This design was run with modified .lib files in place of the original ASAP7 PDK's. Gate delays, capacitances and power were changed (see the excerpt below), so these are not the results of the original ASAP7. The PDK's .lef, .gds and wire RC files are unchanged.

File: config.mk
export PLATFORM = asap7
export DESIGN_NAME = apb4_csr_regbank
export DESIGN_NICKNAME = d
export VERILOG_FILES = /design/src/rtl/apb4_csr_pkg.sv /design/src/rtl/apb4_slave_fsm.sv /design/src/rtl/apb4_csr_regbank.sv
export SDC_FILE = /design/constraint.sdc
export NUM_CORES = 1
export LEC_CHECK = 0
export ABC_AREA = 1
export BUFFER_PORTS_ARGS = -buffer_cell BUFx4_ASAP7_75t_R
export CAP_MARGIN = 25
export CORE_ASPECT_RATIO = 1.4
export CORE_MARGIN = 2.5
export CORE_UTILIZATION = 30
export CORNER = TC
export CTS_BUF_LIST = BUFx16f_ASAP7_75t_R
export DETAILED_ROUTE_END_ITERATION = 10
export PLACE_DENSITY = 0.6
export SYNTH_ARGS = -nofsm -noshare
export SYNTH_HDL_FRONTEND = slang
export SYNTH_SLANG_ARGS = --single-unit
export TC_NLDM_LIB_FILES = /design/modified/asap7sc7p5t_AO_RVT_TT_nldm_211120.lib /design/modified/asap7sc7p5t_INVBUF_RVT_TT_nldm_220122.lib /design/modified/asap7sc7p5t_OA_RVT_TT_nldm_211120.lib /design/modified/asap7sc7p5t_SIMPLE_RVT_TT_nldm_211120.lib /design/modified/asap7sc7p5t_SEQ_RVT_TT_nldm_220123.lib
File: constraint.sdc
# times in ps, capacitances in fF
create_clock -name clk -period 1510 [get_ports clk]
set_input_delay 453 -clock clk [delete_from_list [all_inputs] [get_ports clk]]
set_output_delay 453 -clock clk [all_outputs]
set_load 2 [all_outputs]
File: src/rtl/apb4_csr_pkg.sv
// Shared types, limits and helpers for the APB4 CSR register bank.
// get_reg is meant for elaboration-time slicing of flattened parameters.
package apb4_csr_pkg;

    typedef enum logic {
        IDLE   = 1'b0,
        ACCESS = 1'b1
    } apb4_csr_state_e;

    localparam int MAX_WAIT_STATES = 15;
    localparam int CNT_WIDTH       = 4;

    // Upper bounds for get_reg: one register up to 256 bits, the whole bank up to 8192 bits.
    localparam int MAX_DATA_WIDTH  = 256;
    localparam int MAX_FLAT_WIDTH  = 8192;

    function automatic logic [MAX_DATA_WIDTH-1:0] get_reg(
        input logic [MAX_FLAT_WIDTH-1:0] vec,
        input int                        idx,
        input int                        width
    );
        logic [MAX_DATA_WIDTH-1:0] r;
        r = MAX_DATA_WIDTH'(vec >> (idx * width));
        r = r & ~({MAX_DATA_WIDTH{1'b1}} << width);
        return r;
    endfunction

endpackage

File: src/rtl/apb4_slave_fsm.sv
// APB4 handshake engine: IDLE/ACCESS state, wait-state counter, latched request,
// pready/pslverr generation and a single-cycle commit strobe for the register bank.
module apb4_slave_fsm
    import apb4_csr_pkg::*;
#(
    parameter int DATA_WIDTH  = 32,
    parameter int ADDR_WIDTH  = 3,
    parameter int NUM_REGS    = 8,
    parameter int WAIT_STATES = 0,
    parameter bit PRIV_ONLY   = 1'b0
) (
    input  logic                    clk,
    input  logic                    rst,
    input  logic                    psel,
    input  logic                    penable,
    input  logic                    pwrite,
    input  logic [ADDR_WIDTH-1:0]   paddr,
    input  logic [DATA_WIDTH-1:0]   pwdata,
    input  logic [DATA_WIDTH/8-1:0] pstrb,
    input  logic                    priv,
    output logic                    pready,
    output logic                    pslverr,
    output logic                    commit,
    output logic                    rd_en,
    output logic [ADDR_WIDTH-1:0]   addr_q,
    output logic [DATA_WIDTH-1:0]   wdata_q,
    output logic [DATA_WIDTH/8-1:0] strb_q,
    output apb4_csr_state_e         state
);

    localparam logic [CNT_WIDTH-1:0] WAIT_CNT = CNT_WIDTH'(WAIT_STATES);

    apb4_csr_state_e        state_d;
    logic [CNT_WIDTH-1:0]   cnt_q, cnt_d;
    logic                   latch;
    logic                   wr_q, prot_q;
    logic                   err;

    always_ff @(posedge clk) begin
        if (rst) begin
            state   <= IDLE;
            cnt_q   <= '0;
            addr_q  <= '0;
            wdata_q <= '0;
            strb_q  <= '0;
            wr_q    <= 1'b0;
            prot_q  <= 1'b0;
        end else begin
            state <= state_d;
            cnt_q <= cnt_d;
            if (latch) begin
                addr_q  <= paddr;
                wdata_q <= pwdata;
                strb_q  <= pstrb;
                wr_q    <= pwrite;
                prot_q  <= priv;
            end
        end
    end

    always_comb begin
        state_d = state;
        cnt_d   = cnt_q;
        latch   = 1'b0;
        case (state)
            IDLE: begin
                if (psel && !penable) begin
                    state_d = ACCESS;
                    cnt_d   = '0;
                    latch   = 1'b1;
                end
            end
            ACCESS: begin
                // Dropping psel mid-access abandons the transfer without a commit.
                if (!psel) begin
                    state_d = IDLE;
                end else if (pready) begin
                    state_d = IDLE;
                end else if (penable) begin
                    cnt_d = cnt_q + 1'b1;
                end
            end
            default: state_d = IDLE;
        endcase
    end

    assign pready  = (state == ACCESS) && psel && penable && (cnt_q == WAIT_CNT);
    assign err     = ({1'b0, addr_q} >= (ADDR_WIDTH + 1)'(NUM_REGS))
                   || (PRIV_ONLY && wr_q && !prot_q);
    assign pslverr = pready && err;
    assign commit  = pready && wr_q && !err;
    assign rd_en   = pready && !wr_q && !err;

endmodule

File: src/rtl/apb4_csr_regbank.sv
// Parametrised APB4 CSR bank: masked software-writable bits, live status bits,
// hardware load port with byte-granular priority, and per-register write pulses.
module apb4_csr_regbank
    import apb4_csr_pkg::*;
#(
    parameter int                               DATA_WIDTH  = 32,
    parameter int                               ADDR_WIDTH  = 3,
    parameter int                               NUM_REGS    = 8,
    parameter int                               WAIT_STATES = 0,
    parameter bit                               PRIV_ONLY   = 1'b0,
    parameter logic [NUM_REGS*DATA_WIDTH-1:0]   WR_MASK     = '1,
    parameter logic [NUM_REGS*DATA_WIDTH-1:0]   RESET_VAL   = '0
) (
    input  logic                           clk,
    input  logic                           rst,
    input  logic                           psel,
    input  logic                           penable,
    input  logic                           pwrite,
    input  logic [ADDR_WIDTH-1:0]          paddr,
    input  logic [DATA_WIDTH-1:0]          pwdata,
    input  logic [DATA_WIDTH/8-1:0]        pstrb,
    input  logic [2:0]                     pprot,
    output logic [DATA_WIDTH-1:0]          prdata,
    output logic                           pready,
    output logic                           pslverr,
    output logic [NUM_REGS*DATA_WIDTH-1:0] regs_o,
    output logic [NUM_REGS-1:0]            wr_pulse_o,
    input  logic [NUM_REGS-1:0]            hw_we_i,
    input  logic [NUM_REGS*DATA_WIDTH-1:0] hw_wdata_i,
    input  logic [NUM_REGS*DATA_WIDTH-1:0] hw_status_i
);

    localparam int STRB_WIDTH = DATA_WIDTH / 8;

    logic                    commit, rd_en;
    logic [ADDR_WIDTH-1:0]   addr_q;
    logic [DATA_WIDTH-1:0]   wdata_q, lane_mask;
    logic [STRB_WIDTH-1:0]   strb_q;
    apb4_csr_state_e         unused_fsm_state;
    logic                    unused_prot;
    logic [DATA_WIDTH-1:0]   rd_or [NUM_REGS+1];

    assign unused_prot = ^pprot[2:1];

    apb4_slave_fsm #(
        .DATA_WIDTH  (DATA_WIDTH),
        .ADDR_WIDTH  (ADDR_WIDTH),
        .NUM_REGS    (NUM_REGS),
        .WAIT_STATES (WAIT_STATES),
        .PRIV_ONLY   (PRIV_ONLY)
    ) u_fsm (
        .clk     (clk),
        .rst     (rst),
        .psel    (psel),
        .penable (penable),
        .pwrite  (pwrite),
        .paddr   (paddr),
        .pwdata  (pwdata),
        .pstrb   (pstrb),
        .priv    (pprot[0]),
        .pready  (pready),
        .pslverr (pslverr),
        .commit  (commit),
        .rd_en   (rd_en),
        .addr_q  (addr_q),
        .wdata_q (wdata_q),
        .strb_q  (strb_q),
        .state   (unused_fsm_state)
    );

    for (genvar b = 0; b < STRB_WIDTH; b++) begin : g_lane
        assign lane_mask[b*8 +: 8] = {8{strb_q[b]}};
    end

    assign rd_or[0] = '0;

    for (genvar i = 0; i < NUM_REGS; i++) begin : g_reg
        localparam logic [DATA_WIDTH-1:0] MASK =
            DATA_WIDTH'(get_reg(MAX_FLAT_WIDTH'(WR_MASK), i, DATA_WIDTH));
        localparam logic [DATA_WIDTH-1:0] RST_VAL =
            DATA_WIDTH'(get_reg(MAX_FLAT_WIDTH'(RESET_VAL), i, DATA_WIDTH));

        logic                  sw_hit, pulse_q;
        logic [DATA_WIDTH-1:0] q, nxt, sw_bits;

        assign sw_hit  = commit && (addr_q == ADDR_WIDTH'(i));
        assign sw_bits = lane_mask & MASK;

        // Hardware load first, then software overrides only the strobed, writable bits.
        always_comb begin
            nxt = q;
            if (hw_we_i[i]) begin
                nxt = hw_wdata_i[i*DATA_WIDTH +: DATA_WIDTH] & MASK;
            end
            if (sw_hit) begin
                nxt = (nxt & ~sw_bits) | (wdata_q & sw_bits);
            end
        end

        always_ff @(posedge clk) begin
            if (rst) begin
                q       <= RST_VAL & MASK;
                pulse_q <= 1'b0;
            end else begin
                q       <= nxt;
                pulse_q <= sw_hit;
            end
        end

        assign regs_o[i*DATA_WIDTH +: DATA_WIDTH] = q;
        assign wr_pulse_o[i] = pulse_q;
        assign rd_or[i+1] = rd_or[i]
            | ((rd_en && (addr_q == ADDR_WIDTH'(i)))
               ? ((q & MASK) | (hw_status_i[i*DATA_WIDTH +: DATA_WIDTH] & ~MASK))
               : '0);
    end

    assign prdata = rd_or[NUM_REGS];

endmodule

File: asap7_excerpts/config.mk
# Some lines of asap7/config.mk
# The design's config.mk overrides what is set with ?=.
export DONT_USE_CELLS          = *x1p*_ASAP7* *xp*_ASAP7*
export DONT_USE_CELLS          += SDF* ICG*
export IO_PLACER_H             ?= M4
export IO_PLACER_V             ?= M5
export PLACE_DENSITY ?= 0.60
export MIN_ROUTING_LAYER       ?= M2
export MIN_CLK_ROUTING_LAYER   ?= M4
export MAX_ROUTING_LAYER       ?= M7
File: asap7_excerpts/tech.lef
# Some lines of asap7/lef/asap7_tech_1x_201209.lef
LAYER M2
  TYPE ROUTING ;
  DIRECTION HORIZONTAL ;
  WIDTH 0.018 ;
  PITCH 0.045 0.036 ;
END M2
LAYER M3
  TYPE ROUTING ;
  DIRECTION VERTICAL ;
  PITCH 0.036 ;
  WIDTH 0.018 ;
END M3
LAYER M4
  TYPE ROUTING ;
  DIRECTION HORIZONTAL ;
  PITCH 0.048 ;
  WIDTH 0.024 ;
END M4
LAYER M5
  TYPE ROUTING ;
  DIRECTION VERTICAL ;
  PITCH 0.048 ;
  WIDTH 0.024 ;
END M5
LAYER M6
  TYPE ROUTING ;
  DIRECTION HORIZONTAL ;
  PITCH 0.064 ;
  WIDTH 0.032 ;
END M6
LAYER M7
  TYPE ROUTING ;
  DIRECTION VERTICAL ;
  PITCH 0.064 ;
  WIDTH 0.032 ;
  TYPE ROUTING ;
  DIRECTION VERTICAL ;
END M7
# Some lines of asap7/lef/asap7sc7p5t_28_R_1x_220121a.lef
SITE asap7sc7p5t
  CLASS CORE ;
  SIZE 0.054 BY 0.270 ;
END asap7sc7p5t
File: asap7_excerpts/setRC.tcl
# Some lines of asap7/setRC.tcl
# kohm/um and fF/um, for estimates until the routed wires are extracted.
set_layer_rc -layer M2 -resistance 4.62311E-02 -capacitance 1.84542E-01
set_layer_rc -layer M3 -resistance 3.63251E-02 -capacitance 1.53955E-01
set_layer_rc -layer M4 -resistance 2.03083E-02 -capacitance 1.89434E-01
set_layer_rc -layer M5 -resistance 1.93005E-02 -capacitance 1.71593E-01
set_layer_rc -layer M6 -resistance 1.18619E-02 -capacitance 1.76146E-01
set_layer_rc -layer M7 -resistance 1.25311E-02 -capacitance 1.47030E-01
set_wire_rc -signal -resistance 3.23151E-02 -capacitance 1.73323E-01
set_wire_rc -clock -resistance 5.13971E-02 -capacitance 1.44549E-01
File: asap7_excerpts/modified/cells.lib
/* modified .lib: these are not the original PDK's values */
/* Excerpt of the modified library that the flow read. It holds, for a selection of cell families,
   the type with the most instances after synthesis (run 1). It also covers part of the worst setup
   path after synthesis (run 1). Some of that path's arcs have their delay table, with only the
   index points near the path's slews and loads. Further tables are examples, with their first few
   index points only. All files have the units and conditions of the first. Other cells, attributes
   and tables are omitted. */
/* /design/modified/asap7sc7p5t_AO_RVT_TT_nldm_211120.lib (modified) */
library (asap7sc7p5t_AO_RVT_TT_nldm_211120) {
  delay_model : table_lookup;
  capacitive_load_unit (1,ff);
  leakage_power_unit : "1pW";
  time_unit : "1ps";
  voltage_unit : "1V";
  input_threshold_pct_fall : 50;
  input_threshold_pct_rise : 50;
  nom_voltage : 0.7;
  output_threshold_pct_fall : 50;
  output_threshold_pct_rise : 50;
  slew_lower_threshold_pct_fall : 10;
  slew_lower_threshold_pct_rise : 10;
  slew_upper_threshold_pct_fall : 90;
  slew_upper_threshold_pct_rise : 90;
  lu_table_template (delay_template_7x7_x1) {
    variable_1 : input_net_transition;
    variable_2 : total_output_net_capacitance;
  }
  cell (AO21x1_ASAP7_75t_R) {
    area : 0.08748;
    leakage_power () {
      value : 319.106;
    }
    pin (Y) {
      direction : output;
      function : "(A1 * A2) + (B)";
      timing () {
        related_pin : "A1";
        timing_sense : positive_unate;
        timing_type : combinational;
        cell_rise (delay_template_7x7_x1) {
          index_1 ("5, 10, 20");
          index_2 ("0.72, 1.44");
          values ( \
            "32.1424, 38.4512", \
            "34.2782, 40.5839", \
            "38.2013, 44.5137" \
          );
        }
      }
    }
    pin (A1) {
      direction : input;
      capacitance : 0.539344;
      rise_capacitance : 0.539344;
      fall_capacitance : 0.531055;
    }
    pin (A2) {
      direction : input;
      capacitance : 0.552919;
      rise_capacitance : 0.552919;
      fall_capacitance : 0.552522;
    }
    pin (B) {
      direction : input;
      capacitance : 0.553615;
      rise_capacitance : 0.547575;
      fall_capacitance : 0.553615;
    }
  }
}
/* /design/modified/asap7sc7p5t_INVBUF_RVT_TT_nldm_220122.lib (modified) */
library (asap7sc7p5t_INVBUF_RVT_TT_nldm_211120) {
  lu_table_template (delay_template_7x7_x1) {
    variable_1 : input_net_transition;
    variable_2 : total_output_net_capacitance;
  }
  cell (BUFx2_ASAP7_75t_R) {
    area : 0.0729;
    leakage_power () {
      value : 364.257;
    }
    pin (Y) {
      direction : output;
      function : "A";
    }
    pin (A) {
      direction : input;
      capacitance : 0.603735;
      rise_capacitance : 0.603735;
      fall_capacitance : 0.60368;
    }
  }
  cell (BUFx3_ASAP7_75t_R) {
    area : 0.08748;
    pin (Y) {
      direction : output;
      function : "A";
      timing () {
        related_pin : "A";
        timing_sense : positive_unate;
        timing_type : combinational;
        cell_rise (delay_template_7x7_x1) {
          index_1 ("40, 80");
          index_2 ("11.52, 23.04");
          values ( \
            "72.4104, 100.042", \
            "85.4329, 113.116" \
          );
        }
      }
    }
    pin (A) {
      direction : input;
      capacitance : 0.711437;
      rise_capacitance : 0.711437;
      fall_capacitance : 0.71141;
    }
  }
  cell (BUFx4f_ASAP7_75t_R) {
    area : 0.11664;
    pin (Y) {
      direction : output;
      function : "A";
      timing () {
        related_pin : "A";
        timing_sense : positive_unate;
        timing_type : combinational;
        cell_rise (delay_template_7x7_x1) {
          index_1 ("40, 80, 160");
          index_2 ("11.52, 23.04");
          values ( \
            "64.858, 85.9059", \
            "77.6173, 98.6173", \
            "95.0103, 115.838" \
          );
        }
      }
    }
    pin (A) {
      direction : input;
      capacitance : 1.13473;
      rise_capacitance : 1.13473;
      fall_capacitance : 1.13424;
    }
  }
  cell (INVx1_ASAP7_75t_R) {
    area : 0.04374;
    leakage_power () {
      value : 83.3888;
    }
    pin (Y) {
      direction : output;
      function : "!A";
      timing () {
        related_pin : "A";
        timing_sense : negative_unate;
        timing_type : combinational;
        cell_rise (delay_template_7x7_x1) {
          index_1 ("5, 10, 20, 40, 80");
          index_2 ("1.44, 2.88, 5.76");
          values ( \
            "13.3841, 21.1827, 36.6868", \
            "15.7976, 23.5455, 39.0837", \
            "20.7653, 28.7839, 44.1422", \
            "28.1501, 38.4011, 54.3482", \
            "38.2477, 52.6874, 73.8747" \
          );
        }
      }
    }
    pin (A) {
      direction : input;
      capacitance : 0.626127;
      rise_capacitance : 0.626127;
      fall_capacitance : 0.625843;
    }
  }
}
/* /design/modified/asap7sc7p5t_OA_RVT_TT_nldm_211120.lib (modified) */
library (asap7sc7p5t_OA_RVT_TT_nldm_211120) {
  lu_table_template (delay_template_7x7_x1) {
    variable_1 : input_net_transition;
    variable_2 : total_output_net_capacitance;
  }
  cell (OA21x2_ASAP7_75t_R) {
    area : 0.10206;
    leakage_power () {
      value : 320.08;
    }
    pin (Y) {
      direction : output;
      function : "(A1 * B) + (A2 * B)";
      timing () {
        related_pin : "A1";
        timing_sense : positive_unate;
        timing_type : combinational;
        cell_rise (delay_template_7x7_x1) {
          index_1 ("5, 10, 20");
          index_2 ("1.44, 2.88");
          values ( \
            "27.135, 31.8794", \
            "29.0916, 33.8327", \
            "33.3501, 38.0193" \
          );
        }
      }
    }
    pin (A1) {
      direction : input;
      capacitance : 0.682261;
      rise_capacitance : 0.672988;
      fall_capacitance : 0.682261;
    }
    pin (A2) {
      direction : input;
      capacitance : 0.719416;
      rise_capacitance : 0.718227;
      fall_capacitance : 0.719416;
    }
    pin (B) {
      direction : input;
      capacitance : 0.704364;
      rise_capacitance : 0.704364;
      fall_capacitance : 0.695087;
    }
  }
}
/* /design/modified/asap7sc7p5t_SIMPLE_RVT_TT_nldm_211120.lib (modified) */
library (asap7sc7p5t_SIMPLE_RVT_TT_nldm_211120) {
  lu_table_template (delay_template_7x7_x1) {
    variable_1 : input_net_transition;
    variable_2 : total_output_net_capacitance;
  }
  power_lut_template (power_template_7x7_x1) {
    variable_1 : input_transition_time;
    variable_2 : total_output_net_capacitance;
  }
  cell (AND2x2_ASAP7_75t_R) {
    area : 0.08748;
    leakage_power () {
      value : 209.7;
    }
    pin (Y) {
      direction : output;
      function : "(A * B)";
      timing () {
        related_pin : "A";
        timing_sense : positive_unate;
        timing_type : combinational;
        cell_rise (delay_template_7x7_x1) {
          index_1 ("5, 10, 20");
          index_2 ("1.44, 2.88, 5.76");
          values ( \
            "28.6475, 33.9301, 43.1081", \
            "30.4333, 35.6999, 44.9132", \
            "33.8367, 39.0943, 48.2841" \
          );
        }
      }
      internal_power () {
        related_pin : "B";
        rise_power (power_template_7x7_x1) {
          index_1 ("5, 10, 20");
          index_2 ("1.44, 2.88");
          values ( \
            "0.213618, 0.223289", \
            "0.209492, 0.219057", \
            "0.20206, 0.207611" \
          );
        }
      }
    }
    pin (A) {
      direction : input;
      capacitance : 0.521992;
      rise_capacitance : 0.521992;
      fall_capacitance : 0.507711;
    }
    pin (B) {
      direction : input;
      capacitance : 0.568428;
      rise_capacitance : 0.568107;
      fall_capacitance : 0.568428;
    }
  }
  cell (NAND2x1_ASAP7_75t_R) {
    area : 0.08748;
    leakage_power () {
      value : 249.073;
    }
    pin (Y) {
      direction : output;
      function : "(!A) + (!B)";
      timing () {
        related_pin : "B";
        timing_sense : negative_unate;
        timing_type : combinational;
        cell_fall (delay_template_7x7_x1) {
          index_1 ("5, 10, 20");
          index_2 ("1.44, 2.88, 5.76");
          values ( \
            "15.5876, 23.0782, 37.9181", \
            "18.4941, 25.9461, 40.8589", \
            "23.5958, 31.9423, 46.7741" \
          );
        }
      }
    }
    pin (A) {
      direction : input;
      capacitance : 1.22783;
      rise_capacitance : 1.22783;
      fall_capacitance : 1.18292;
    }
    pin (B) {
      direction : input;
      capacitance : 1.22801;
      rise_capacitance : 1.22617;
      fall_capacitance : 1.22801;
    }
  }
  cell (NOR2x1_ASAP7_75t_R) {
    area : 0.08748;
    leakage_power () {
      value : 146.072;
    }
    pin (Y) {
      direction : output;
      function : "(!A * !B)";
      timing () {
        related_pin : "B";
        timing_sense : negative_unate;
        timing_type : combinational;
        cell_rise (delay_template_7x7_x1) {
          index_1 ("20, 40");
          index_2 ("0.72, 1.44");
          values ( \
            "13.7512, 17.7242", \
            "17.5567, 22.8636" \
          );
        }
      }
      internal_power () {
        related_pin : "B";
        rise_power (power_template_7x7_x1) {
          index_1 ("5, 10");
          index_2 ("0.72, 1.44, 2.88");
          values ( \
            "0.177903, 0.18139, 0.183895", \
            "0.172263, 0.177628, 0.179116" \
          );
        }
      }
    }
    pin (A) {
      direction : input;
      capacitance : 0.941278;
      rise_capacitance : 0.905918;
      fall_capacitance : 0.941278;
    }
    pin (B) {
      direction : input;
      capacitance : 0.956149;
      rise_capacitance : 0.956149;
      fall_capacitance : 0.953827;
    }
  }
  cell (TIELOx1_ASAP7_75t_R) {
    area : 0.04374;
    leakage_power () {
      value : 4.08931;
    }
    pin (L) {
      direction : output;
      function : "0";
    }
  }
}
/* /design/modified/asap7sc7p5t_SEQ_RVT_TT_nldm_220123.lib (modified) */
library (asap7sc7p5t_SEQ_RVT_TT_nldm_220123) {
  lu_table_template (delay_template_7x7) {
    variable_1 : input_net_transition;
    variable_2 : total_output_net_capacitance;
  }
  power_lut_template (passive_power_template_7x1) {
    variable_1 : input_transition_time;
  }
  cell (DFFHQNx1_ASAP7_75t_R) {
    area : 0.2916;
    leakage_power () {
      value : 326.227;
    }
    pin (QN) {
      direction : output;
      function : "IQN";
      timing () {
        related_pin : "CLK";
        timing_sense : non_unate;
        timing_type : rising_edge;
        cell_rise (delay_template_7x7) {
          index_1 ("5, 10");
          index_2 ("0.72, 1.44, 2.88");
          values ( \
            "51.1053, 56.4168, 65.0674", \
            "52.9863, 58.3038, 66.9563" \
          );
        }
      }
    }
    pin (CLK) {
      direction : input;
      capacitance : 0.574431;
      rise_capacitance : 0.574105;
      fall_capacitance : 0.574431;
      internal_power () {
        when : "(!D * !QN)";
        fall_power (passive_power_template_7x1) {
          index_1 ("5, 10, 20");
          values ( \
            "0.447593, 0.444916, 0.440315" \
          );
        }
      }
    }
    pin (D) {
      direction : input;
      capacitance : 0.676175;
      rise_capacitance : 0.676175;
      fall_capacitance : 0.672404;
    }
    ff (IQN,IQNN) {
      clocked_on : "CLK";
      next_state : "!D";
    }
  }
}
(results with the modified .lib)
### Use of the excerpt's cells after synthesis (run 1)

Cells by type
* NOR2x1: number 1400, total area 122.472 um2
* INVx1: number 441, total area 19.289 um2
* DFFHQNx1: number 309, total area 90.104 um2
* AND2x2: number 249, total area 21.783 um2
* BUFx2: number 132, total area 9.623 um2
* OA21x2: number 87, total area 8.879 um2
* NAND2x1: number 53, total area 4.636 um2
* BUFx3: number 17, total area 1.487 um2
* BUFx4f: number 14, total area 1.633 um2
* AO21x1: number 3, total area 0.262 um2
* TIELOx1: number 1, total area 0.044 um2
* types not in the excerpt (17): number 682, total area 108.840 um2
* total: number 3388, total area 389.053 um2

### Worst setup path after synthesis (run 1), arc by arc

No wires, ideal clock.

* kind: input port to output port
* arrival at the input port: 453.0 ps

Arc by arc
* INVx1: timing arc A -> Y, edges fall -> rise, slew at the input 0.0 ps, load capacitance 2.19 fF, arc delay 15.1 ps
* NOR3x1: timing arc A -> Y, edges rise -> fall, slew at the input 28.7 ps, load capacitance 1.63 fF, arc delay 21.3 ps
* INVx1: timing arc A -> Y, edges fall -> rise, slew at the input 30.4 ps, load capacitance 4.17 fF, arc delay 40.8 ps
* NOR3x1: timing arc C -> Y, edges rise -> fall, slew at the input 57.0 ps, load capacitance 0.63 fF, arc delay 28.8 ps
* INVx1: timing arc A -> Y, edges fall -> rise, slew at the input 27.3 ps, load capacitance 2.74 fF, arc delay 31.4 ps
* BUFx3: timing arc A -> Y, edges rise -> rise, slew at the input 40.5 ps, load capacitance 11.96 fF, arc delay 73.6 ps
* BUFx4f: timing arc A -> Y, edges rise -> rise, slew at the input 70.6 ps, load capacitance 12.37 fF, arc delay 76.2 ps
* NOR3x1: timing arc A -> Y, edges rise -> fall, slew at the input 58.0 ps, load capacitance 0.95 fF, arc delay 23.5 ps
* NOR2x1: timing arc B -> Y, edges fall -> rise, slew at the input 37.5 ps, load capacitance 0.63 fF, arc delay 16.4 ps
* INVx1: timing arc A -> Y, edges rise -> fall, slew at the input 19.7 ps, load capacitance 0.94 fF, arc delay 15.0 ps
* NOR2x1: timing arc A -> Y, edges fall -> rise, slew at the input 15.7 ps, load capacitance 1.23 fF, arc delay 16.4 ps
* NAND2x1: timing arc B -> Y, edges rise -> fall, slew at the input 19.0 ps, load capacitance 2.00 fF, arc delay 26.3 ps

* arrival time: 837.8 ps
* data required time: 1057.0 ps
* slack: 219.2 ps

(results with the modified .lib)
==> results.md, run 1 <==
Routing:
- The post-detailed-route wirelength per cell is 3.15 um.
- The count of unresolved DRC violations after routing is 0.
- In this run the remaining antenna-violating nets after routing total 0.
- The routed wire length is 13400 um.
- In this run, the number of DRC markers left after iteration 0 of detailed routing was 266.
- Before antenna repair, the detailed router went through 4 iterations.
- The post-detailed-route via-to-cell ratio is 6.51.
- The routed length on M4 is 1900 um.
- The amount of wire on M3 after detailed routing is 4940 um.
- The detailed-routing wirelength on M2 is 6090 um.
- The via count is 27775.

Pwr:
- The share of total power dissipated in combinational logic is 0.263.
- The switching power share of the total is 0.395.
- The switching power is 0.000218 W.
- Of the total power, registers draw 0.393.
- Summed over all cells, the static leakage comes to 757 nW.
- The worst vdd rail ir drop is 0.866 mV.
- Of the total power, the clock network draws 0.343.
- The power per unit of standard cell area is 1210 nW/um^2.
- Summing internal, switching and leakage power gives 0.000552 W.
- The internal portion of the total power is 0.000333 W.

Global route:
- Entering global routing, the biggest net connects 52 pins.
- For this run, the total global-route usage over all layers was measured as 0.0920.
- The total global routing overflow is 0.
- The number of global-route vias before repair came to 25171.
- The first global-routing pass estimated 18300 um of wire.

Synthesis:
- The post-synthesis average cell area is 0.115 um^2.
- Of all cell types, the one taking the most synthesized area is NOR2x1.
- The number of nets in the synthesized netlist is 3955.
- After synthesis, the most frequently instantiated cells are NOR2x1 (1400), NOR3x1 (502), INVx1 (441), DFFHQNx1 (309), AND2x2 (249).
- The gate count after technology mapping is 3388.
- The flip-flop and latch count after synthesis is 309.
- The fraction of the mapped netlist area in adder cells is 0.
- After synthesis, the largest family of logic cells by area is simple AND/OR/NAND/NOR gates.
- The sequential cell area fraction in the yosys report is 0.232.
- The area fraction in and, or, nand and nor cells after synthesis is 0.629.
- Counting flops with an async set or reset pin after synthesis yields a share of 0.
- In the post-synthesis netlist, the biggest area contributors are NOR2x1 (31%), DFFHQNx1 (23%), NOR3x1 (21%), AND2x2 (5.6%), INVx1 (5.0%).
- Of the total synthesized cell area, the portion taken by XOR and XNOR cells is 0.
- The proportion of netlist area held by the largest area contributor is 0.315.
- The synthesized-area fraction occupied by ao, oa, aoi and oai cells is 0.0313.
- The netlist area before placement is 389 um^2.
- By instance count, the leading cell after synthesis is NOR2x1.
- In the synthesized netlist the dominant register cell turns out to be DFFHQNx1.
- For this run, the number of Yosys warnings is 1.
- The synthesized netlist contains 28 unique library cells.

Die:
- The die covers 1690 um^2.
- For this configuration, the core starts out at a cell density of 0.302.
- The number of standard-cell rows in the floorplan is 157.
- The area of the placeable core is 1290 um^2.
- The height of the chip is 47.6 um.
- During I/O placement, the number of pins put on the boundary was 865.
- The width of the die is 35.4 um.

Placed design:
- The congestion estimate from routability-driven global placement came to 0.569.
- The HPWL after detailed placement is 10800 um.
- Once placement completed, the tool counted placed cells totaling 4228.
- The count of port buffers added during placement is 604.

Setup path:
- The register-to-register path setup slack is 741 ps.
- The worst setup path endpoint is prdata[12].
- The worst reg2reg path endpoint is g_reg[1].q[9].
- The signal arrival time at the worst endpoint is 1015 ps.
- The startpoint type of the worst setup path is an input port.
- The worst register-to-register path has a depth of 10.
- The kind of capture point of the worst setup path is an output port.
- The required arrival time at the worst endpoint is 1057 ps.
- The largest fanout of any net on the critical path is 20.
- The critical path class is in -> out.
- The worst setup path startpoint is psel.
- The startpoint identified for the worst register-to-register timing path is u_fsm.addr_q[0].

Final layout:
- The net count reported at finish is 4425.
- The number of standard cells in the final layout excluding fillers is 4264.
- The layout filler cell count is 6432.
- Measured on the finished design, the core utilization comes to 0.355.
- The fraction of final layout cells sized beyond drive strength 1 is 0.295.
- The signed area change from the synthesized netlist to the final layout is 17.4%.
- The final antenna diode count is 0.

Outcome:
- The flow ran to the end, and the final reports show no timing, DRC or antenna violations.

STA:
- The number of hold-slack violations in the final timing report came to 0.
- Clock skew on the completed layout was measured at 14.2 ps.
- The maximum operating frequency is 681 MHz.
- The max-slew violation count is 0.
- The smallest clock period supported by the final layout is computed as 1468 ps.
- The total setup violations reported at the end of the flow is 0.
- In the finished design, the share of the clock period the worst path needs comes to 0.972.
- The setup TNS after final layout is 0 ps.
- Setup repair after global routing left no endpoint under its margin.
- For the pin with the worst max-slew slack, the measured transition is 265 ps.
- In this run the tightest slew margin relative to its limit is 0.172.

Clocking:
- TritonCTS built the clock tree.
- Once the clock tree was built, the setup fixing pass inserted 0 buffers.
- For this design, the sink count on the clock tree is 309.
- The insertion delay of the later-clocked pin in the worst-skew pair is 156 ps.
- The post-cts hold buffer count is 0.
- The clock-pin slew reported for the worst setup and hold paths after clock tree synthesis is 36 ps.
- The number of resized instances in the post-cts repair step is 0.
- The number of buffers added by the clock tree synthesis step is 20.
- In this run the number of H-tree levels came out at 1.
- The longest clock path from root to sink contains 3 buffers.
- The tree is rooted in a BUFx16f.

Worst hold path:
- The worst hold path belongs to the class reg -> reg.

Flow run:
- The number of maximum-capacitance constraint violations is 0.
-- layout make-up --
type / instances / area (um^2) / share of cell area
Inverter: 485 / 22.4 / 0.0491
Clock inverter: 14 / 1.57 / 0.00345
Multi-Input combinational cell: 2395 / 257 / 0.562
Clock buffer: 21 / 6.74 / 0.0147
Timing Repair Buffer: 646 / 67.7 / 0.148
Tap cell: 393 / 11.5 / 0.0251
Sequential cell: 309 / 90.1 / 0.197
Tie cell: 1 / 0.0437 / 0.0000958
-- layout by cell type, fill, tap and decap left out, types with 22 or more instances in the layout --
cell type,instances
DFFHQNx1,309
BUFx3,26
INVx1,440
NOR2x1,1400
NAND2x1,53
AND2x2,249
OA21x2,87
NOR2x2,33
BUFx16f,22
INVx3,28
NOR3x2,31
NOR3x1,502
BUFx4,603
-- worst min-delay path by stage --
stage	cells past startpoint	from	to	slack (ps)
after global routing	2	u_fsm.cnt_q[2]	u_fsm.cnt_q[2]	89
final	2	u_fsm.cnt_q[2]	u_fsm.cnt_q[2]	86
after global placement	2	u_fsm.cnt_q[2]	u_fsm.cnt_q[2]	86
after detailed placement	2	u_fsm.cnt_q[2]	u_fsm.cnt_q[2]	87
after floorplan	2	u_fsm.cnt_q[2]	u_fsm.cnt_q[2]	84
after CTS	2	u_fsm.cnt_q[2]	u_fsm.cnt_q[2]	87
-- layer usage --
layer | global-route usage | part of all wire | vias up
M1 | - | - | 11078
M6 | 0 | 0 | 0
M2 | 0.231 | 0.45 | 14988
M5 | 0.0211 | 0.037 | 4
M7 | 0 | 0 | -
M3 | 0.144 | 0.37 | 1463
M4 | 0.0599 | 0.14 | 242
-- sequential cells by signal, indices dropped and copies added (netlist names) --
name           cells
g.q              256
u_fsm.wdata_q     32
g.pulse_q          8
u_fsm.cnt_q        4
u_fsm.strb_q       4
u_fsm.addr_q       3
u_fsm.state        1
u_fsm.wr_q         1
-- critical path, stage by stage --
cell     delay (ps)
BUFx4            41
INVx1            25
NOR3x1           24
INVx1            29
NOR3x1           31
INVx4            71
BUFx24          105
NOR3x1           25
NOR2x1           23
INVx1            17
NOR2x1           28
NAND2x1          34
BUFx4            70
-- stage by stage --
stage                     hold WS, ps  cell area [um^2]  setup slack [ps]
after CTS                        87.1               456              38.7
after floorplan                  84.0               389               219
after detailed placement         86.9               448              42.0
after global placement           86.3               448              40.2
after global routing             88.6               457              11.6
final                            86.2               457              42.4
-- power by group through the flow --
stage,clock network [W],logic [W],registers (W)
6_report,0.000189,0.000145,0.000217
4_1_cts,0.000193,0.000147,0.000217
3_5_place_dp,0,0.000147,0.000225
2_1_floorplan,0,0.000100,0.000221
5_1_grt,0.000200,0.000154,0.000218
3_3_place_gp,0,0.000146,0.000225
-- kinds of logic after synthesis --
| group | count (synthesis) |
|---|---|
| compound gates | 113 |
| buf+inv | 683 |
| simple gates | 2282 |
| flops | 309 |
| other cells | 1 |
Note: power is estimated with default switching activity, not from simulation.
==> run 2: changes to the inputs <==
- PLACE_DENSITY: 0.6 -> 0.62
- clock period: 1510 -> 1210 ps (I/O delays scaled with it)
(results with the modified .lib)
==> results.md, run 2 (synthesis gave the netlist of run 1 again) <==
Outcome:
- The run finished, with violations left.
- The checks that failed: negative setup slack.

Setup path:
- The required arrival time at the worst endpoint is 847 ps.
- The largest fanout of any net on the critical path is 12.
- The worst setup path is launched from an input port.
- The kind of capture point of the worst setup path is an output port.
- Data arrives at the worst endpoint at 851 ps.
- The worst setup path is of the in -> out kind.
- The register-to-register path setup slack is 512 ps.

Placed design:
- At the end of routability-driven placement, the weighted congestion stood at 0.572.
- The count of port buffers added during placement is 604.
- Once detailed placement completed, the half-perimeter wirelength came to 11000 um.
- The worst slack after detailed placement is -48.8 ps.
- In this run, placement finished with an instance count of 4244.

Final layout:
- In the layout the commonest cells are NOR2x1 (1396), BUFx4 (585), NOR3x1 (500).
- In the final design database the tool counted 4475 nets.
- Of the cells placed in the final design, the portion with a size suffix greater than 1 is 0.309.
- In the final layout, the registers with the most flip-flops are g.q x256, u_fsm.wdata_q x32, g.pulse_q x8.
- The layout has 6432 filler cells.
- More flip-flops sit in one register than any other, and that register is g.q.
- The leading cell type in the layout, fill and taps excluded is NOR2x1.
- Compared with the post-synthesis result, the final layout area differs by 20.5%.
- The repair_antennas step left the layout with diodes totalling 0.
- The number of flip-flops in the largest register is 256.
- The count of cells in the finished layout, fillers not included, comes to 4314.

Global route:
- The maximum number of pins on one net before global-route repair is 55.
- The first-pass GRT wire length is 18700 um.
- For this run the aggregate overflow at the end of global routing stands at 0.
- The overall routing resource usage is 0.0945.
- The number of global-route vias before repair is 25283.

STA:
- The setup TNS after final layout is -6.04 ps.
- Setup slack on the critical path of the routed design comes to -4.32 ps.
- Setup repair after global routing could not meet its margin everywhere.
- The share of the clock period used by the worst path is 1.00.
- The maximum operating frequency is 824 MHz.
- The clock skew after layout is 15.7 ps.
- The transition time at the pin with the least slew margin is 280 ps.
- The minimum clock period after layout is 1214 ps.
- The max-slew violation count was 0.
- The total setup violations reported at the end of the flow is 2.
- The number of hold-slack violations in the final timing report is 0.
- The worst slew margin relative to its limit is 0.125.

Die:
- The width of the die is 35.4 um.
- The number of standard-cell rows in the floorplan is 157.
- For this configuration, the core starts out at a cell density of 0.302.
- In this run the standard cell core region covers 1290 um^2.
- The floorplan die area is 1690 um^2.
- The number of ports placed on the die boundary is 865.
- Measured along the y axis, the die boundary spans 47.6 um.

Clocking:
- The root buffer cell chosen for the clock tree is BUFx16f.
- The H-tree depth is 1.
- TritonCTS built the clock tree.
- The later pin in the worst-skew pair is clocked with a latency of 156 ps.
- The post-cts hold buffer count is 0.
- After clock tree synthesis, the clock-pin slew on the worst setup and hold paths is 34 ps.
- The largest buffer count on any clock path is 3.
- Clock tree synthesis inserted a total of 19 buffers.
- The clock drives 309 sinks.

Routing:
- The post-detailed-route via-to-cell ratio is 6.55.
- The final layout contains routed wiring with a total length of 14100 um.
- In the routed design, unresolved DRC markers number 0.
- The via count is 28275.
- The post-detailed-route wirelength per cell is 3.26 um.
- The detailed-routing iteration count for the pre-antenna-repair pass is 4.
- The first routing iteration left 397 violations.
- The post-detailed-route count of antenna-violating nets is 0.

Pwr:
- The worst-case IR drop observed on VDD is 0.961 mV.
- In this run the static leakage power is 843 nW.
- In this run the power density over the cells is 1460 nW/um^2.

Flow run:
- The number of maximum-capacitance constraint violations is 0.

Worst hold path:
- The min-delay analysis places its worst path in the category reg -> reg.
## run 2: area by class of cell
| cell class | instances | area [um^2] | area share |
|---|---|---|---|
| timing repair inverter | 4 | 0.773 | 0.00165 |
| multi-input combinational | 2395 | 257 | 0.549 |
| clock buffer | 19 | 6.09 | 0.0130 |
| sequential | 309 | 90.1 | 0.192 |
| clock inverter | 15 | 1.85 | 0.00395 |
| tie | 1 | 0.0437 | 0.0000933 |
| timing repair buffer | 693 | 78.3 | 0.167 |
| tap | 393 | 11.5 | 0.0245 |
| inverter | 485 | 22.6 | 0.0483 |
## run 2: critical path: stages
cell,delay [ps]
BUFx4,41
INVx1,19
NOR3x1,24
INVx2,26
NOR3x2,41
INVx8,31
BUFx6f,47
BUFx6f,36
BUFx16f,44
NOR3x1,20
NOR2x1,29
INVx1,25
NOR2x1,19
NAND2x1,19
BUFx4,57
## run 2: final timing paths
check / from / to / depth (start not counted)
setup / recovery: penable / prdata[5] / 15
hold / removal: u_fsm.cnt_q[2] / u_fsm.cnt_q[2] / 2
setup reg to reg: u_fsm.state / g_reg[4].q[4] / 12
hold reg to reg: u_fsm.cnt_q[2] / u_fsm.cnt_q[2] / 2
## run 2: per-stage QoR
step	hold slack (ps)	power (W)	utilization	instance area, um^2
after detailed placement	86.0	0.000465	0.350	450
final	85.9	0.000683	0.364	469
after floorplan	84.0	0.000400	-	389
after global routing	88.1	0.000708	0.364	469
after global placement	86.3	0.000464	0.350	450
after CTS	86.1	0.000687	0.358	461
## run 2: power breakdown
part	switching, W	internal (W)
clock	0.000143	0.0000840
combinational	0.000107	0.0000776
sequential	0.0000232	0.000248
total	0.000273	0.000409
## run 2: what timing repair did
| action | CTS | global route |
|---|---|---|
| endpoints found under the setup margin | 32 | 32 |
| pin swaps | 0 | 13 |
| cloned | 8 | 18 |
| setup buffers | 1 | 9 |
| resized for setup | 14 | 105 |
| hold endpoints to repair | 0 | 0 |
## run 2: metal layers
| layer | global-route usage | vias up | wire length, um | part of all wire |
|---|---|---|---|---|
| M7 | 0 | - | 0 | 0 |
| M6 | 0 | 0 | 0 | 0 |
| M5 | 0.0188 | 0 | 439 | 0.031 |
| M4 | 0.0630 | 248 | 2020 | 0.14 |
| M3 | 0.151 | 1541 | 5330 | 0.38 |
| M2 | 0.235 | 15309 | 6270 | 0.45 |
| M1 | - | 11177 | - | - |
==> run 3: changes to the inputs <==
- BUFFER_PORTS_ARGS: -buffer_cell BUFx4_ASAP7_75t_R -> -buffer_cell BUFx2_ASAP7_75t_R
(results with the modified .lib)
==> results.md, run 3 (synthesis gave the netlist of run 1 again) <==
Setup path:
- The worst setup path is captured at an output port.
- In this run the worst path has a maximum fanout of 15.
- The critical path is of the in -> out type.
- The critical register-to-register path startpoint is u_fsm.cnt_q[2].
- At the worst endpoint, the required time is 847 ps.
- The signal arrival time at the worst endpoint is 834 ps.
- The startpoint type of the worst setup path is an input port.
- The worst setup path startpoint is psel.

Routing:
- After detailed routing, the average wire length per cell comes to 3.19 um.
- The count of unresolved DRC violations after routing is 0.
- Wires add up to 13700 um.
- The post-detailed-route via-to-cell ratio is 6.57.
- The post-detailed-route count of antenna-violating nets is 0.
- After the first detailed-routing iteration, the DRC count stood at 444.
- The detailed-routing iteration count for the pre-antenna-repair pass is 4.
- The via count is 28209.

Pwr:
- The sequential share of power is 0.395.
- The leakage power is 689 nW.
- The worst vdd rail ir drop is 0.976 mV.
- The final total power is 0.000685 W.
- The share of total power dissipated in combinational logic is 0.248.
- Of the total power, the share spent switching nets is 0.408.
- The power per unit of standard cell area is 1540 nW/um^2.
- The switching power is 0.000280 W.
- The internal portion of total power is 0.000405 W.
- The power share of the clock group is 0.357.

STA:
- For the pin with the worst max-slew slack, the measured transition is 269 ps.
- Setup repair after global routing could not meet its margin everywhere.
- Measured against its own limit, the worst slew margin works out to 0.160.
- The number of hold-slack violations in the final timing report is 0.
- Based on the critical path, the design can be clocked at up to 835 MHz.
- For the finished layout, the period the worst path requires is 1197 ps.
- The minimum setup slack in the final design is 12.7 ps.
- The total setup violations reported at the end of the flow is 0.
- The clock arrives with 15.0 ps of skew.
- The max-slew violation count is 0.
- Of the available clock period, the critical path in the final layout requires 0.990.

Die:
- The width of the die is 35.4 um.
- The core region is 1290 um^2.
- The die is 47.6 um tall.
- For this configuration, the core starts out at a cell density of 0.302.
- The number of standard-cell rows in the floorplan is 157.
- The floorplan die area is 1690 um^2.
- The number of ports placed on the die boundary is 865.

Global route:
- M2 is the most crowded layer.
- Entering global routing, the biggest net connects 65 pins.
- The total global routing overflow is 0.
- The first-pass GRT wire length is 18300 um.
- For this run, global-route usage on M4 was measured as 0.0562.
- The global routing usage on M2 is 0.235.
- The number of global-route vias before repair was 25295.
- For this run, the total global-route usage over all layers was measured as 0.0921.
- The global routing usage on M3 is 0.145.

Placed design:
- During placement, the flow inserted port buffers numbering 604.
- In this run the cell area measured after placement is 431 um^2.
- The placed wire-length estimate after detailed placement is 10800 um.
- At the end of routability-driven placement, the weighted congestion stood at 0.575.
- The worst slack after detailed placement is -21.2 ps.

Clocking:
- The CTS tree is done.
- The largest buffer count on any clock path is 3.
- The number of sinks on the clock net is 309.
- The later pin in the worst-skew pair is clocked with a latency of 158 ps.
- For this design, the CTS-stage hold fixing added 0 buffers.
- The root buffer cell chosen for the clock tree is BUFx16f.
- The number of buffers added by the clock tree synthesis step is 20.
- The H-tree depth is 1.
- The clock-pin slew reported for the worst setup and hold paths after clock tree synthesis is 33 ps.

Final layout:
- The final layout contains 4452 nets.
- In the final layout, the share of cells above drive strength 1 is 0.301.
- The top register by number of flip-flops is g.q.
- Compared with the post-synthesis result, the final layout area differs by 14.3%.
- The library cells used most frequently in the layout, excluding fill and tap cells, are NOR2x1 (1400), BUFx2 (589), NOR3x1 (501).
- The repair_antennas step left the layout with diodes totalling 0.
- The register with the most flip-flops in the layout has 256 of them.
- The final core utilization is 0.346.
- The leading cell type in the layout, fill and taps excluded is NOR2x1.
- The largest registers in the layout are g.q x256, u_fsm.wdata_q x32, g.pulse_q x8.
- The final instance area is 445 um^2.
- Fill cells in the final layout number 6389.

Outcome:
- The run finished with clean final reports.

Flow run:
- The number of maximum-capacitance constraint violations is 0.

Worst hold path:
- The worst hold path belongs to the class reg -> reg.
- The startpoint of the tightest hold check path is u_fsm.cnt_q[2].
[run 3: final cells by class]
| type | count | area, um^2 | share of cell area |
|---|---|---|---|
| multi-input cells | 2395 | 257 | 0.578 |
| flip-flops and latches | 309 | 90.1 | 0.203 |
| repair buffers | 672 | 54.6 | 0.123 |
| inverters | 485 | 22.5 | 0.0506 |
| well taps | 393 | 11.5 | 0.0258 |
| clock buffers | 21 | 6.74 | 0.0152 |
| clock inverters | 15 | 2.19 | 0.00492 |
| repair inverters | 1 | 0.117 | 0.000262 |
| tie cells | 1 | 0.0437 | 0.0000984 |
[run 3: through the flow]
| step | std cells | hold slack (ps) | TNS [ps] |
|---|---|---|---|
| 2_1_floorplan | 3388 | 84.0 | 0 |
| 3_3_place_gp | 4239 | 86.7 | -108 |
| 3_5_place_dp | 4239 | 87.7 | -99.4 |
| 4_1_cts | 4275 | 87.5 | -9.98 |
| 5_1_grt | 4292 | 92.0 | -105 |
| 6_report | 4292 | 87.4 | 0 |
[run 3: final timing paths]
path | endpoint | slack [ps] | cells past startpoint
min | u_fsm.cnt_q[2] | 87 | 2
min reg2reg | u_fsm.cnt_q[2] | 87 | 2
max reg2reg | g_reg[6].q[14] | 531 | 11
max | prdata[25] | 13 | 13
[run 3: what timing repair did]
item	CTS	global route
setup buffers	0	6
endpoints found under the setup margin	9	31
gates cloned	0	11
pin swaps	1	2
resized for setup	5	41
[run 3: per-layer routing]
metal  wire length [um]  vias to the layer above  part of all wire
M4                 1860                      246              0.14
M7                    0                        -                 0
M1                    -                    11132                 -
M2                 6270                    15299              0.46
M5                  471                        8             0.034
M6                   14                        0            0.0010
M3                 5090                     1524              0.37
[run 3: critical path, stage by stage]
cell	delay, ps
BUFx2	31
INVx1	23
NOR3x1	23
INVx2	26
NOR3x2	40
INVx8	43
BUFx4f	96
NOR3x1	30
NOR2x1	21
INVx1	18
NOR2x1	19
NAND2x1	24
BUFx2	51
[run 3: power by group through the flow]
stage	Combinational (W)	Sequential, W	Clock (W)
floorplan	0.000125	0.000275	0
global placement	0.000169	0.000281	0
detailed placement	0.000170	0.000281	0
CTS	0.000171	0.000271	0.000248
global route	0.000180	0.000272	0.000257
finish	0.000170	0.000271	0.000244
